--- src/rtl/dual_counter_sched_if.sv ---
// Bus between the dual-counter scheduler and its requesters/observers.
// The testbench or upstream logic uses the master side; the scheduler uses the slave side.
interface dual_counter_sched_if #(
  parameter int W  = 12,
  parameter int CW = 4
);
  // Handshake: req1/req2 each carry one increment per cycle sampled high and have no ready.
  // A req is taken unless that requester's credit counter is full (full1/full2) and it is
  // not being granted in the same cycle; a refused req is dropped. ena1/ena2 are one-cycle
  // grants and the matching count changes at the next clk edge.
  logic          clr;
  logic          req1;
  logic          req2;
  logic          ena1;
  logic          ena2;
  logic [W-1:0]  count1;
  logic [W-1:0]  count2;
  logic [CW-1:0] pend1;
  logic [CW-1:0] pend2;
  logic          full1;
  logic          full2;
  logic          busy;
  logic          halted;
  logic          valid;
  logic [1:0]    state_dbg;

  modport master (
    output clr, req1, req2,
    input  ena1, ena2, count1, count2, pend1, pend2,
    input  full1, full2, busy, halted, valid, state_dbg
  );

  modport slave (
    input  clr, req1, req2,
    output ena1, ena2, count1, count2, pend1, pend2,
    output full1, full2, busy, halted, valid, state_dbg
  );
endinterface

--- src/rtl/dual_counter_sched.sv ---
// Two W-bit counters sharing one increment slot, scheduled round-robin from per-requester credits.
// Define SCHED_FIXED_PRIO_EN to give requester 1 strict priority instead of round-robin.
module dual_counter_sched #(
  parameter int W  = 12,
  parameter int CW = 4
) (
  input logic                clk,
  input logic                rst,
  dual_counter_sched_if.slave bus
);

  typedef enum logic [1:0] {
    IDLE = 2'd0,
    RUN  = 2'd1,
    HALT = 2'd2
  } state_t;

  localparam logic [CW-1:0] PMAX = '1;

  state_t        state_q, state_d;
  logic [W-1:0]  count1_q, count1_d;
  logic [W-1:0]  count2_q, count2_d;
  logic [CW-1:0] pend1_q, pend1_d;
  logic [CW-1:0] pend2_q, pend2_d;
  logic          last2_q, last2_d;  // 1: requester 2 received the most recent grant
  logic          g1, g2;
  logic          acc1, acc2;

  // Grants depend only on registered state, so they are glitch-free within the cycle.
  always_comb begin
    g1 = 1'b0;
    g2 = 1'b0;
    if (state_q == RUN) begin
      if (pend1_q != '0 && pend2_q != '0) begin
`ifdef SCHED_FIXED_PRIO_EN
        g1 = 1'b1;
`else
        if (last2_q) g1 = 1'b1;
        else         g2 = 1'b1;
`endif
      end else if (pend1_q != '0) begin
        g1 = 1'b1;
      end else if (pend2_q != '0) begin
        g2 = 1'b1;
      end
    end
  end

  always_comb begin
    acc1     = bus.req1 && (pend1_q != PMAX || g1);
    acc2     = bus.req2 && (pend2_q != PMAX || g2);
    pend1_d  = pend1_q;
    pend2_d  = pend2_q;
    count1_d = count1_q;
    count2_d = count2_q;
    last2_d  = last2_q;
    state_d  = state_q;

    if (acc1 && !g1)      pend1_d = pend1_q + 1'b1;
    else if (!acc1 && g1) pend1_d = pend1_q - 1'b1;
    if (acc2 && !g2)      pend2_d = pend2_q + 1'b1;
    else if (!acc2 && g2) pend2_d = pend2_q - 1'b1;

    if (g1) begin
      count1_d = count1_q + 1'b1;
      last2_d  = 1'b0;
    end
    if (g2) begin
      count2_d = count2_q + 1'b1;
      last2_d  = 1'b1;
    end

    if (state_q == HALT)                   state_d = HALT;
    else if ((&count1_d) && (&count2_d))   state_d = HALT;
    else if (pend1_d != '0 || pend2_d != '0) state_d = RUN;
    else                                   state_d = IDLE;

    // Clear wins over everything, including a req or grant in the same cycle.
    if (bus.clr) begin
      pend1_d  = '0;
      pend2_d  = '0;
      count1_d = '0;
      count2_d = '0;
      last2_d  = 1'b1;
      state_d  = IDLE;
    end
  end

  always_ff @(posedge clk or posedge rst) begin
    if (rst) begin
      state_q  <= IDLE;
      count1_q <= '0;
      count2_q <= '0;
      pend1_q  <= '0;
      pend2_q  <= '0;
      last2_q  <= 1'b1;
    end else begin
      state_q  <= state_d;
      count1_q <= count1_d;
      count2_q <= count2_d;
      pend1_q  <= pend1_d;
      pend2_q  <= pend2_d;
      last2_q  <= last2_d;
    end
  end

  assign bus.ena1      = g1;
  assign bus.ena2      = g2;
  assign bus.count1    = count1_q;
  assign bus.count2    = count2_q;
  assign bus.pend1     = pend1_q;
  assign bus.pend2     = pend2_q;
  assign bus.full1     = (pend1_q == PMAX);
  assign bus.full2     = (pend2_q == PMAX);
  assign bus.busy      = (state_q == RUN);
  assign bus.halted    = (state_q == HALT);
  assign bus.valid     = !((&count1_q) && (&count2_q));
  assign bus.state_dbg = state_q;

endmodule
--- src/flat_wrapper.sv ---
// flat-port wrapper written by rule: the top's interface ports become plain ports
module dual_counter_sched_flat 
#(
  parameter int W  = 12,
  parameter int CW = 4
)
  (clk, rst, bus_clr, bus_req1, bus_req2, bus_ena1, bus_ena2, bus_count1, bus_count2, bus_pend1, bus_pend2, bus_full1, bus_full2, bus_busy, bus_halted, bus_valid, bus_state_dbg);
  dual_counter_sched_if #(.W(W), .CW(CW)) bus_i ();
  input logic clk;
  input logic rst;
  input wire logic [$bits(bus_i.clr)-1:0] bus_clr;
  input wire logic [$bits(bus_i.req1)-1:0] bus_req1;
  input wire logic [$bits(bus_i.req2)-1:0] bus_req2;
  output wire logic [$bits(bus_i.ena1)-1:0] bus_ena1;
  output wire logic [$bits(bus_i.ena2)-1:0] bus_ena2;
  output wire logic [$bits(bus_i.count1)-1:0] bus_count1;
  output wire logic [$bits(bus_i.count2)-1:0] bus_count2;
  output wire logic [$bits(bus_i.pend1)-1:0] bus_pend1;
  output wire logic [$bits(bus_i.pend2)-1:0] bus_pend2;
  output wire logic [$bits(bus_i.full1)-1:0] bus_full1;
  output wire logic [$bits(bus_i.full2)-1:0] bus_full2;
  output wire logic [$bits(bus_i.busy)-1:0] bus_busy;
  output wire logic [$bits(bus_i.halted)-1:0] bus_halted;
  output wire logic [$bits(bus_i.valid)-1:0] bus_valid;
  output wire logic [$bits(bus_i.state_dbg)-1:0] bus_state_dbg;
  assign bus_i.clr = bus_clr;
  assign bus_i.req1 = bus_req1;
  assign bus_i.req2 = bus_req2;
  assign bus_ena1 = bus_i.ena1;
  assign bus_ena2 = bus_i.ena2;
  assign bus_count1 = bus_i.count1;
  assign bus_count2 = bus_i.count2;
  assign bus_pend1 = bus_i.pend1;
  assign bus_pend2 = bus_i.pend2;
  assign bus_full1 = bus_i.full1;
  assign bus_full2 = bus_i.full2;
  assign bus_busy = bus_i.busy;
  assign bus_halted = bus_i.halted;
  assign bus_valid = bus_i.valid;
  assign bus_state_dbg = bus_i.state_dbg;
  dual_counter_sched #(.W(W), .CW(CW)) u_core (.clk(clk), .rst(rst), .bus(bus_i));
endmodule
--- config.mk ---
export PLATFORM = asap7
export DESIGN_NAME = dual_counter_sched_flat
export DESIGN_NICKNAME = d
export VERILOG_FILES = /design/src/rtl/dual_counter_sched_if.sv /design/src/rtl/dual_counter_sched.sv /design/src/flat_wrapper.sv
export SDC_FILE = /design/constraint.sdc
export NUM_CORES = 1
export LEC_CHECK = 0
export ABC_AREA = 1
export BUFFER_PORTS_ARGS = -buffer_cell BUFx4_ASAP7_75t_R
export CORE_UTILIZATION = 43
export CORNER = WC
export CTS_CLUSTER_SIZE = 24
export DETAILED_ROUTE_END_ITERATION = 6
export GPL_ROUTABILITY_DRIVEN = 0
export PLACE_DENSITY_LB_ADDON = 0.15
export SETUP_SLACK_MARGIN = 40.0
export SLEW_MARGIN = 20
export SYNTH_ARGS = -nofsm -noshare
export SYNTH_HDL_FRONTEND = slang
export SYNTH_SLANG_ARGS = --single-unit
--- constraint.sdc ---
# times in ps, capacitances in fF
create_clock -name clk -period 560 [get_ports clk]
set_input_delay 28 -clock clk [delete_from_list [all_inputs] [get_ports clk]]
set_output_delay 28 -clock clk [all_outputs]
set_load 0.5 [all_outputs]
After elaboration in Yosys (flattened, before gate mapping)
Index checks and enable logic that the tools add are counted.

Register bits: 35. Input bits: 5. Output and inout bits: 41. Logic and storage cells: 70.

$add $sub $neg: 6. Equal/unequal tests: 6. Multiplexer cells: 26. Reduce and logical (&&, ||, !) cells: 26.

Operator list (count): 12-bit 2-to-1 mux (4); 12-bit AND reduction (4); 12-bit by 1-bit adder with 12-bit output, second input constant (2); 4-bit 2-to-1 mux (6); 4-bit nonzero test (4); 1-bit 2-to-1 mux (13); 1-bit logical AND (9); 4-bit by 1-bit adder with 4-bit output, second input constant (2); 4-bit equality test, second input constant (2); 4-bit inequality test, second input constant (2); 4-bit by 1-bit subtractor with 4-bit output, second input constant (2); 2-bit 2-to-1 mux (3); 1-bit zero test (5); 1-bit logical OR (3); 3-bit nonzero test (1); 2-bit by 1-bit equality test with 1-bit output, second input constant (1); 2-bit equality test, second input constant (1).

Depth between registers and ports, before layout
Gate-level depths: netlist of run 1.

Word-level depth: 17. Depth in mapped cells: 14. Depth with buffers taken out: 13.

Least setup slack after synthesis of run 1
OpenSTA, ideal clock, no wires.

Path kind: register -> register. Start: register u_core.pend2_q[2] (netlist: u_core.bus.pend2[2]). End: register u_core.state_q[0] (netlist: u_core.bus.state_dbg[0]). Library setup time: 35.5 ps. Arrival: 484.9 ps. Data required time: 524.5 ps. Slack: 39.6 ps. Cell stages (with the launch flop): 15. Buffers on the path: 1. Clock period less this slack: 520.4 ps. Cells stage by stage: DFFASRHQNx1 > NAND2x2 > INVx1 > AOI21x1 > NAND2x1 > BUFx4f > NOR2x1 > INVx1 > NAND2x1 > NOR2x2 > NAND2x1 > NOR2x1 > NAND2x1 > OAI21x1 > NOR2x2.

Longest elaborated chain between the ends: 17. Elaborated cells on any way between the ends: 39. Classes of those cells: 2 x add/sub; 1 x eq/ne; 16 x mux; 20 x reduce/logical.

Ends and longest elaborated chain: from (decl) (line dual_counter_sched.sv:24) `logic [CW-1:0] pend2_q, pend2_d;`; from (signal assigned) (line dual_counter_sched.sv:102) `pend2_q <= pend2_d;`; 4-bit nonzero test (line dual_counter_sched.sv:34, dual_counter_sched.sv:43); 1-bit 2-to-1 mux (line dual_counter_sched.sv:43) `end else if (pend2_q != '0) begin`; 1-bit 2-to-1 mux (line dual_counter_sched.sv:41) `end else if (pend1_q != '0) begin`; 1-bit 2-to-1 mux (line dual_counter_sched.sv:34) `if (pend1_q != '0 && pend2_q != '0) begin`; 1-bit 2-to-1 mux (line dual_counter_sched.sv:33) `if (state_q == RUN) begin`; 1-bit logical OR (line dual_counter_sched.sv:51) `acc2 = bus.req2 && (pend2_q != PMAX || g2);`; 1-bit logical AND (line dual_counter_sched.sv:51); 1-bit zero test (line dual_counter_sched.sv:62) `else if (!acc2 && g2) pend2_d = pend2_q - 1'b1;`; (+2 left out); 4-bit 2-to-1 mux (line dual_counter_sched.sv:61) `if (acc2 && !g2) pend2_d = pend2_q + 1'b1;`; 4-bit nonzero test (line dual_counter_sched.sv:75) `else if (pend1_d != '0 || pend2_d != '0) state_d = RUN;`; 1-bit logical OR (line dual_counter_sched.sv:75); 1-bit 2-to-1 mux (line dual_counter_sched.sv:75); 2-bit 2-to-1 mux * (line dual_counter_sched.sv:74) `else if ((&count1_d) && (&count2_d)) state_d = HALT;`; 2-bit 2-to-1 mux * (line dual_counter_sched.sv:73) `if (state_q == HALT) state_d = HALT;`; 2-bit 2-to-1 mux * (line dual_counter_sched.sv:79) `if (bus.clr) begin`; named net u_core.state_d[0] (line dual_counter_sched.sv:20) `state_t state_q, state_d;`; to (signal assigned) (line dual_counter_sched.sv:98) `state_q <= state_d;`; to (decl) (line dual_counter_sched.sv:20).

The timed path passes the listed nets; every way through them passes the cells marked *. A chain may end at the register's enable or synchronous reset.

Final worst setup path of run 1
Start: register u_core.pend1_q[1] (netlist: u_core.bus.pend1[1]). End: register u_core.state_q[0] (netlist: u_core.bus.state_dbg[0]).

Longest elaborated chain between the ends: 16. Elaborated cells on any way between the ends: 39. Classes of those cells: 2 x add/sub; 1 x eq/ne; 16 x mux; 20 x reduce/logical.

Ends and longest elaborated chain: from (decl) (line dual_counter_sched.sv:23) `logic [CW-1:0] pend1_q, pend1_d;`; from (signal assigned) (line dual_counter_sched.sv:101) `pend1_q <= pend1_d;`; 4-bit nonzero test (line dual_counter_sched.sv:34, dual_counter_sched.sv:41); 1-bit 2-to-1 mux / 1-bit logical AND (equally long branches) (line dual_counter_sched.sv:41, dual_counter_sched.sv:34); 1-bit 2-to-1 mux (line dual_counter_sched.sv:34); 1-bit 2-to-1 mux (line dual_counter_sched.sv:33); 1-bit logical OR, on equally long branches (line dual_counter_sched.sv:50, dual_counter_sched.sv:51); 1-bit logical AND, on equally long branches (line dual_counter_sched.sv:50, dual_counter_sched.sv:51); 1-bit zero test, on equally long branches (line dual_counter_sched.sv:60, dual_counter_sched.sv:62); 1-bit logical AND, on equally long branches (line dual_counter_sched.sv:60, dual_counter_sched.sv:62); 4-bit 2-to-1 mux, on equally long branches (line dual_counter_sched.sv:60, dual_counter_sched.sv:62); 4-bit 2-to-1 mux, on equally long branches (line dual_counter_sched.sv:59, dual_counter_sched.sv:61); 4-bit nonzero test (line dual_counter_sched.sv:75); 1-bit logical OR (line dual_counter_sched.sv:75); 1-bit 2-to-1 mux (line dual_counter_sched.sv:75); 2-bit 2-to-1 mux * (line dual_counter_sched.sv:74); 2-bit 2-to-1 mux * (line dual_counter_sched.sv:73); 2-bit 2-to-1 mux * (line dual_counter_sched.sv:79); named net u_core.state_d[0] (line dual_counter_sched.sv:20).

Marks and branches as above.

==> impl_metrics.py, run 1 <==
metrics = {
    "outcome": {
        "outcome": "finished, final reports clean",
    },
    "floorplanning": {
        "die_y_um": 12.1,
        "die_w_um": 12.1,
        "die_area_um2": 147,
        "fp-row-count": 37,
        "coreArea_um2": 100,
        "initial_core_util": 0.438,
        "num_io_pins": 46,
    },
    "detailed_routing": {
        "drt_wl_total_um": 852,
        "drcViolationCount": 0,
        "initialDrtViolationCount": 73,
        "dr.pass1.iters": 3,
        "postRouteAntennaNets": 0,
        "via_count": 3092,
        "via_per_inst": 5.75,
        "wl_per_cell_um": 1.58,
    },
    "global_route": {
        "grt_pass1_wl_mm": 1.38,
        "grt_pass1_vias": 2967,
        "gr-usage-all-layers": 0.0717,
        "use_m2": 0.161,
        "grt_max_degree": 21,
        "grtUsagem4": 0.0203,
        "globalRoute.busiestLayer": "M2",
        "grt_overflow": 0,
        "use_m3": 0.148,
    },
    "placed_design": {
        "preCtsSetupSlack_ps": 26.6,
        "portBuffers": 45,
        "dpl.hpwl_um": 666,
    },
    "sta": {
        "setup_ws_ps": 56.2,
        "finalHoldWorstSlack_ps": 12.0,
        "hold_violations": 0,
        "setup_viol": 0,
        "tns_ps": 0,
        "fmax_ghz": 1.98,
        "finClkSkew_ps": 8.29,
        "finalMaxSlewViolations": 0,
        "slew_headroom": 0.553,
        "fin_crit_ps": 504,
        "rsz0062_at_grt": "false",
        "period_share": 0.900,
        "worst_pin_slew_ps": 143,
    },
    "synthesis": {
        "syn_inst": 355,
        "ys_seq_area_frac": 0.302,
        "avgSynthCellArea_um2": 0.124,
        "synth_cell_types": 31,
        "synth_seq_cells": 35,
        "synth_area_um2": 43.9,
        "synth_warnings": 1,
    },
    "power": {
        "switching_share": 0.431,
        "combPwrFrac": 0.545,
        "p_leak_nw": 660,
        "p_int_uw": 102,
        "p_sw_uw": 78.2,
        "p_clk_frac": 0.202,
        "p_seq_frac": 0.254,
        "power.density_nw_per_um2": 3290,
        "vdd_ir_drop_max_uv": 1300,
    },
    "clocking": {
        "cts.sinks": 35,
        "clock_path_buffers": 2,
        "root_buffer": "BUFx2",
        "numCtsBuffers": 5,
        "cts_tree": "done",
        "clk_pin_slew_ps": 51,
        "clock_latency_ps": 78,
        "htreeDepth": 2,
    },
    "cells_and_area": {
        "area_growth_pct": 25.4,
        "fillers": 580,
        "drive_above_1_share": 0.317,
        "finalNetCount": 469,
        "n_antenna_cell": 0,
    },
    "worst_setup_path": {
        "crit_fanout": 7,
        "path_class": "reg2reg",
        "arrival_ps": 562,
        "required_ps": 618,
        "start_kind": "register",
        "end_kind": "register",
    },
    "worst_hold_path": {
        "hold_class": "in2reg",
    },
    "run": {
        "cap_violations": 0,
    },
}
layout make-up:
cell class	count	area, µm²	share of cell area
repair buffers	80	7.57	0.137
flip-flops and latches	35	13.3	0.241
inverters	64	2.96	0.0538
multi-input cells	243	26.8	0.487
well taps	74	2.16	0.0392
clock buffers	7	0.744	0.0135
tie cells	35	1.53	0.0278
critical path, stage by stage (launching register included):
cell and delay [ps]:
DFFASRHQNx1 127, AND2x6 57, BUFx3 28, AOI21x1 29
NOR2x2 27, BUFx6f 41, OAI21x1 22, NAND2x1 16
XOR2x2 53, NOR2x1 20, NAND2x1 21, OAI21x1 22
NOR2x2 19
state kept, by name (all words and copies together) (netlist names):
register / count
u_core.bus.state_dbg: 2
u_core.bus.pend2: 4
u_core.last2_q: 1
u_core.bus.pend1: 4
u_core.bus.count2: 12
u_core.bus.count1: 12
metrics by stage:
| step | util | std cells | total power, mW | instance area, µm² |
|---|---|---|---|---|
| floorplan | - | 389 | 0.117 | 45.4 |
| global placement | 0.514 | 505 | 0.132 | 51.6 |
| detailed placement | 0.514 | 505 | 0.132 | 51.6 |
| CTS | 0.528 | 519 | 0.171 | 52.9 |
| global route | 0.549 | 538 | 0.190 | 55.0 |
| finish | 0.549 | 538 | 0.181 | 55.0 |
path summary, 6_finish.rpt:
kind                                 startpoint                       to  slack [ps]  depth (start not counted)
setup / recovery            u_core.bus.pend1[1]  u_core.bus.state_dbg[0]          56                         12
hold reg to reg            u_core.bus.count1[7]     u_core.bus.count1[7]         110                          1
min in group asynchronous                   rst      u_core.bus.pend2[3]          30                          4
setup reg to reg            u_core.bus.pend1[1]  u_core.bus.state_dbg[0]          56                         12
max in group asynchronous                   rst     u_core.bus.count1[6]         381                          5
hold / removal                         bus_req2      u_core.bus.pend2[3]          12                          5
cell usage in the layout (no fill, tap or decap), types with 2 or more instances in the layout:
cell / count
INVx2: 6
XOR2x2: 15
OR3x1: 3
OAI21x1: 32
OA211x2: 2
AOI21x1: 16
NOR2x2: 8
AND2x2: 14
TIEHIx1: 35
BUFx3: 4
NAND3x1: 14
BUFx4: 45
DFFASRHQNx1: 35
NOR2x1: 60
NAND2x1: 44
NAND2x2: 9
NOR3x1: 5
INVx1: 56
BUFx6f: 5
AO21x1: 2
AND3x1: 10
BUFx2: 31
Yosys cell counts, drive strengths merged:
library cell,number,area share
OA211,2,0.0053
AND2,15,0.032
NAND2,53,0.11
OA21,1,0.0023
TIEHI,1,0.0010
OR5,1,0.0027
OAI21,32,0.085
XOR2,15,0.055
AOI21,16,0.043
NOR2,68,0.14
AOI22,1,0.0033
XNOR2,1,0.0037
BUF,12,0.029
OR3,3,0.0060
AO21,2,0.0040
INV,64,0.067
OR4,1,0.0023
NOR3,5,0.018
AOI211,1,0.0040
AND3,10,0.020
AO221,1,0.0033
DFFASRHQN,35,0.30
NAND3,15,0.055
logic make-up (layout without fill, tap and decap cells):
family / count (synthesis) / count (layout) / synth area share
flops: 35 / 35 / 0.302
simple gates: 171 / 171 / 0.393
xor+xnor: 16 / 16 / 0.0585
compound gates: 56 / 56 / 0.150
buf+inv: 76 / 151 / 0.0956
other cells: 1 / 35 / 0.000996
power groups by stage:
stage               registers, mW  clock network [mW]  logic, mW
floorplan                  0.0473                   0     0.0693
global placement           0.0481                   0     0.0836
detailed placement         0.0482                   0     0.0837
CTS                        0.0461              0.0378     0.0870
global route               0.0464              0.0397      0.104
finish                     0.0459              0.0365     0.0987
what timing repair did:
| item | 4_1_cts | 5_1_grt |
|---|---|---|
| gates cloned | 0 | 2 |
| hold buffers | 2 | 1 |
| setup buffers | 5 | 16 |
| endpoints found under the hold margin | 18 | 3 |
| pin swaps | 1 | 6 |
| setup endpoints to repair | 3 | 3 |
| resized for setup | 2 | 16 |
metal layers:
layer / share of wire / routed length (µm)
M2: 0.41 / 350
M3: 0.50 / 428
M4: 0.058 / 49
M5: 0.027 / 23
M6: 0 / 0
M7: 0 / 0
Note: power is estimated with default switching activity, not from simulation.
==> run 2: changes to the inputs <==
- CORE_UTILIZATION: 43 -> 40
==> impl_metrics.py, run 2 (synthesis gave the netlist of run 1 again) <==
metrics = {
    "outcome": {
        "outcome": "finished, final reports clean",
    },
    "detailed_routing": {
        "via_per_inst": 5.79,
        "top_layer_used": "M5",
        "dr.pass1.iters": 3,
        "wl_m4_um": 50,
        "wl_per_cell_um": 1.59,
        "drcViolationCount": 0,
        "postRouteAntennaNets": 0,
        "initialDrtViolationCount": 20,
        "via_count": 3113,
        "drt_wl_total_um": 855,
        "dr_wl_m3_um": 429,
        "wl_m2_um": 349,
    },
    "worst_setup_path": {
        "crit_fanout": 4,
        "crit_start": "u_core.bus.pend1[1]",
        "start_kind": "register",
        "path_class": "reg2reg",
        "end_kind": "register",
        "timing.rr.start": "u_core.bus.pend1[1]",
        "arrival_ps": 562,
        "required_ps": 621,
    },
    "sta": {
        "slew_headroom": 0.476,
        "tns_ps": 0,
        "finalHoldWorstSlack_ps": 11.3,
        "rsz0062_at_grt": "true",
        "fmax_ghz": 2.00,
        "hold_violations": 0,
        "worst_pin_slew_ps": 168,
        "finClkSkew_ps": 7.48,
        "setup_viol": 0,
        "period_share": 0.894,
        "finalMaxSlewViolations": 0,
        "fin_crit_ps": 501,
    },
    "clocking": {
        "root_buffer": "BUFx2",
        "cts.sinks": 35,
        "clock_latency_ps": 80,
        "numCtsBuffers": 5,
        "cts_tree": "done",
        "htreeDepth": 2,
        "clk_pin_slew_ps": 53,
        "clock_path_buffers": 2,
    },
    "cells_and_area": {
        "register_area_um2": 13.3,
        "final_common_cell": "NOR2x1",
        "area_growth_pct": 25.4,
        "final_cell_mix": "59 x NOR2x1, 56 x INVx1, 46 x NAND2x1",
        "n_antenna_cell": 0,
        "final_area_um2": 55.1,
        "fillers": 618,
        "multi_input_area_um2": 26.9,
        "drive_above_1_share": 0.314,
        "finalNetCount": 466,
    },
    "run": {
        "cap_violations": 0,
    },
    "power": {
        "vdd_ir_drop_max_uv": 1820,
        "p_leak_nw": 658,
        "power.density_nw_per_um2": 3320,
        "total_power_uw": 183,
    },
    "placed_design": {
        "portBuffers": 45,
        "dpl.hpwl_um": 667,
        "placed_cell_area_um2": 51.7,
    },
    "floorplanning": {
        "die_w_um": 12.5,
        "coreArea_um2": 107,
        "die_area_um2": 156,
        "num_io_pins": 46,
        "fp-row-count": 38,
        "die_y_um": 12.5,
        "initial_core_util": 0.411,
    },
    "global_route": {
        "grt_pass1_wl_mm": 1.40,
        "gr-usage-all-layers": 0.0706,
        "grt_pass1_vias": 2996,
        "grt_overflow": 0,
        "grt_max_degree": 24,
    },
    "worst_hold_path": {
        "hold_class": "in2reg",
        "hold_start": "bus_req2",
    },
}
[run 2: worst max-delay path, cell delays in order, from the launching register on]
cell	delay, ps
DFFASRHQNx1	125
AND2x6	57
AOI21x1	25
NAND2x1	26
BUFx2	44
NAND2x1	27
INVx1	21
NOR2x1	27
NOR2x1	23
NAND2x1	24
NOR2x1	25
NAND2x2	19
OAI21x1	21
NOR2x2	16
[run 2: final timing paths]
kind	cells after the start	slack, ps	endpoint
setup / recovery	13	59	u_core.bus.state_dbg[0]
hold / removal	5	11	u_core.bus.pend2[3]
setup reg to reg	13	59	u_core.bus.state_dbg[0]
hold reg to reg	2	111	u_core.bus.count2[10]
max in group asynchronous	4	402	u_core.bus.count2[2]
min in group asynchronous	3	18	u_core.bus.count2[11]
[run 2: layout make-up]
type                            count  area share
Clock buffer                        7      0.0135
Tap cell                           76      0.0402
Timing Repair Buffer               77       0.134
Multi-Input combinational cell    243       0.488
Sequential cell                    35       0.241
Clock inverter                      1     0.00132
Inverter                           64      0.0537
Tie cell                           35      0.0278
[run 2: per-layer routing]
layer | up-vias | global-route usage
M1 | 1262 | -
M2 | 1695 | 0.158
M3 | 124 | 0.145
M4 | 32 | 0.0199
M5 | 0 | 0.0203
M6 | 0 | 0
M7 | - | 0
[run 2: what timing repair did]
item | in CTS | in global routing
gates resized for setup | 3 | 12
pin swaps | 1 | 7
setup buffers | 7 | 13
hold buffers | 2 | 0
endpoints found under the setup margin | 3 | 3
gates cloned | 0 | 1
endpoints found under the hold margin | 33 | 0
[run 2: through the flow]
| step | util | std cells | setup slack (ps) |
|---|---|---|---|
| after floorplan | - | 389 | 43.6 |
| after global placement | 0.483 | 507 | 26.4 |
| after detailed placement | 0.483 | 507 | 26.4 |
| after CTS | 0.498 | 524 | 41.8 |
| after global routing | 0.515 | 538 | 36.9 |
| final | 0.515 | 538 | 59.4 |
[run 2: power breakdown]
part	switching [mW]	internal [mW]	total, mW
sequential	0.00492	0.0412	0.0461
combinational	0.0544	0.0435	0.0984
clock	0.0202	0.0183	0.0384
total	0.0794	0.103	0.183
==> run 3: changes to the inputs <==
- MAX_ROUTING_LAYER: not set -> M5
- SLEW_MARGIN: 20 -> not set
==> impl_metrics.py, run 3 (synthesis gave the netlist of run 1 again) <==
metrics = {
    "cells_and_area": {
        "finalNetCount": 469,
        "area_growth_pct": 25.7,
        "final_area_um2": 55.2,
        "fin_util": 0.516,
        "drive_above_1_share": 0.320,
        "n_antenna_cell": 0,
        "final_common_cell": "NOR2x1",
        "final_cells": 541,
        "fillers": 588,
        "final_cell_mix": "59 x NOR2x1, 56 x INVx1, 45 x BUFx4",
    },
    "clocking": {
        "clock_latency_ps": 80,
        "clk_pin_slew_ps": 52,
        "cts_tree": "done",
        "clock_path_buffers": 2,
        "cts.sinks": 35,
        "numCtsBuffers": 5,
        "root_buffer": "BUFx2",
        "htreeDepth": 2,
    },
    "floorplanning": {
        "die_w_um": 12.5,
        "fp-row-count": 38,
        "die_area_um2": 156,
        "initial_core_util": 0.411,
        "coreArea_um2": 107,
        "die_y_um": 12.5,
        "num_io_pins": 46,
    },
    "sta": {
        "finalHoldWorstSlack_ps": 13.6,
        "finClkSkew_ps": 8.28,
        "finalMaxSlewViolations": 0,
        "setup_viol": 0,
        "slew_headroom": 0.475,
        "period_share": 0.895,
        "fmax_ghz": 1.99,
        "tns_ps": 0,
        "rsz0062_at_grt": "false",
        "fin_crit_ps": 501,
        "hold_violations": 0,
        "worst_pin_slew_ps": 168,
    },
    "worst_setup_path": {
        "worstPathCellList": "BUFx3 -> AND2x6 -> AOI21x1 -> NAND2x1 -> BUFx6f -> BUFx2 -> OAI21x1 -> INVx1 -> AOI211x1 -> NAND2x1 -> NOR2x1 -> NAND2x1 -> AOI21x1",
        "ff2ff_path_depth": 13,
        "crit_family": "buffers and inverters",
        "crit_fanout": 6,
        "crit_start": "u_core.bus.pend1[1]",
        "cp_num_buf_inv": 4,
        "required_ps": 608,
        "rr_endpoint": "u_core.bus.state_dbg[1]",
        "path_class": "reg2reg",
        "worstSetupEndpoint": "u_core.bus.state_dbg[1]",
        "start_kind": "register",
        "slowest_stage": "DFFASRHQNx1",
        "slowest_delay_ps": 102,
        "timing.rr.start": "u_core.bus.pend1[1]",
        "cpMostUsedCell": "NAND2x1",
        "rrSetupSlack_ps": 59,
        "end_kind": "register",
        "cp_num_cells": 13,
        "arrival_ps": 549,
    },
    "global_route": {
        "grt_pass1_wl_mm": 1.38,
        "grt_max_degree": 24,
        "grtUsagem4": 0.0215,
        "use_m3": 0.140,
        "grt_pass1_vias": 2948,
        "grt_overflow": 0,
        "globalRoute.busiestLayer": "M2",
        "gr-usage-all-layers": 0.0908,
        "use_m2": 0.158,
    },
    "power": {
        "p_clk_frac": 0.207,
        "p_seq_frac": 0.249,
        "p_int_uw": 104,
        "combPwrFrac": 0.544,
        "switching_share": 0.433,
        "power.density_nw_per_um2": 3340,
        "p_leak_nw": 662,
        "p_sw_uw": 79.9,
        "vdd_ir_drop_max_uv": 1420,
    },
    "detailed_routing": {
        "drt_wl_total_um": 859,
        "drcViolationCount": 0,
        "postRouteAntennaNets": 0,
        "initialDrtViolationCount": 38,
        "wl_m2_um": 350,
        "via_count": 3128,
        "wl_m4_um": 59,
        "dr.pass1.iters": 3,
        "dr_wl_m3_um": 424,
        "wl_per_cell_um": 1.59,
        "via_per_inst": 5.78,
    },
    "placed_design": {
        "placed_cell_area_um2": 51.7,
        "dpl.hpwl_um": 663,
        "portBuffers": 45,
        "dp.cells": 507,
    },
    "run": {
        "cap_violations": 0,
    },
    "worst_hold_path": {
        "hold_class": "in2reg",
    },
    "outcome": {
        "outcome": "finished, final reports clean",
    },
}
[run 3: power groups by stage]
stage,clock network (mW),logic [mW],registers (mW)
global placement,0,0.0839,0.0483
floorplan,0,0.0693,0.0473
finish,0.0382,0.100,0.0459
CTS,0.0395,0.0888,0.0459
detailed placement,0,0.0836,0.0485
global route,0.0412,0.105,0.0463
[run 3: worst min path at each step]
stage,startpoint,end,slack (ps),cells past startpoint
after floorplan,bus_req2,u_core.bus.pend2[3],56,4
after global placement,bus_clr,u_core.bus.state_dbg[1],90,2
after detailed placement,bus_clr,u_core.bus.state_dbg[1],90,2
after CTS,bus_req2,u_core.bus.pend2[3],8,5
after global routing,bus_req2,u_core.bus.pend2[3],6,5
final,bus_req2,u_core.bus.pend2[3],14,5
[run 3: layout make-up]
class | instances | area (µm²) | area share
Sequential cell | 35 | 13.3 | 0.240
Inverter | 64 | 2.96 | 0.0536
Tap cell | 76 | 2.22 | 0.0401
Tie cell | 35 | 1.53 | 0.0277
Timing Repair Buffer | 80 | 7.55 | 0.137
Clock inverter | 1 | 0.0729 | 0.00132
Clock buffer | 7 | 0.744 | 0.0135
Multi-Input combinational cell | 243 | 26.9 | 0.487
[run 3: tightest hold or removal path, cell delays in order]
cell and delay (ps):
BUFx4 38, OAI21x1 14, OAI21x1 14, OAI21x1 14, NOR2x1 14
[run 3: what timing repair did]
action                                 in CTS  in global routing
hold buffers                                2                  0
pin swaps                                   1                  9
cloned                                      0                  1
setup endpoints to repair                   3                  3
endpoints found under the hold margin      32                  0
gates resized for setup                     2                 15
setup buffers                               8                 15
[run 3: through the flow]
step,total power [mW],setup WS [ps]
5_1_grt,0.193,37.8
6_report,0.184,58.7
2_1_floorplan,0.117,43.6
4_1_cts,0.174,40.6
3_5_place_dp,0.132,24.0
3_3_place_gp,0.132,26.5
[run 3: layer usage]
layer	part of all wire	vias to the layer above
M1	-	1270
M4	0.069	31
M6	0	0
M2	0.41	1694
M5	0.029	0
M3	0.49	133
M7	0	-
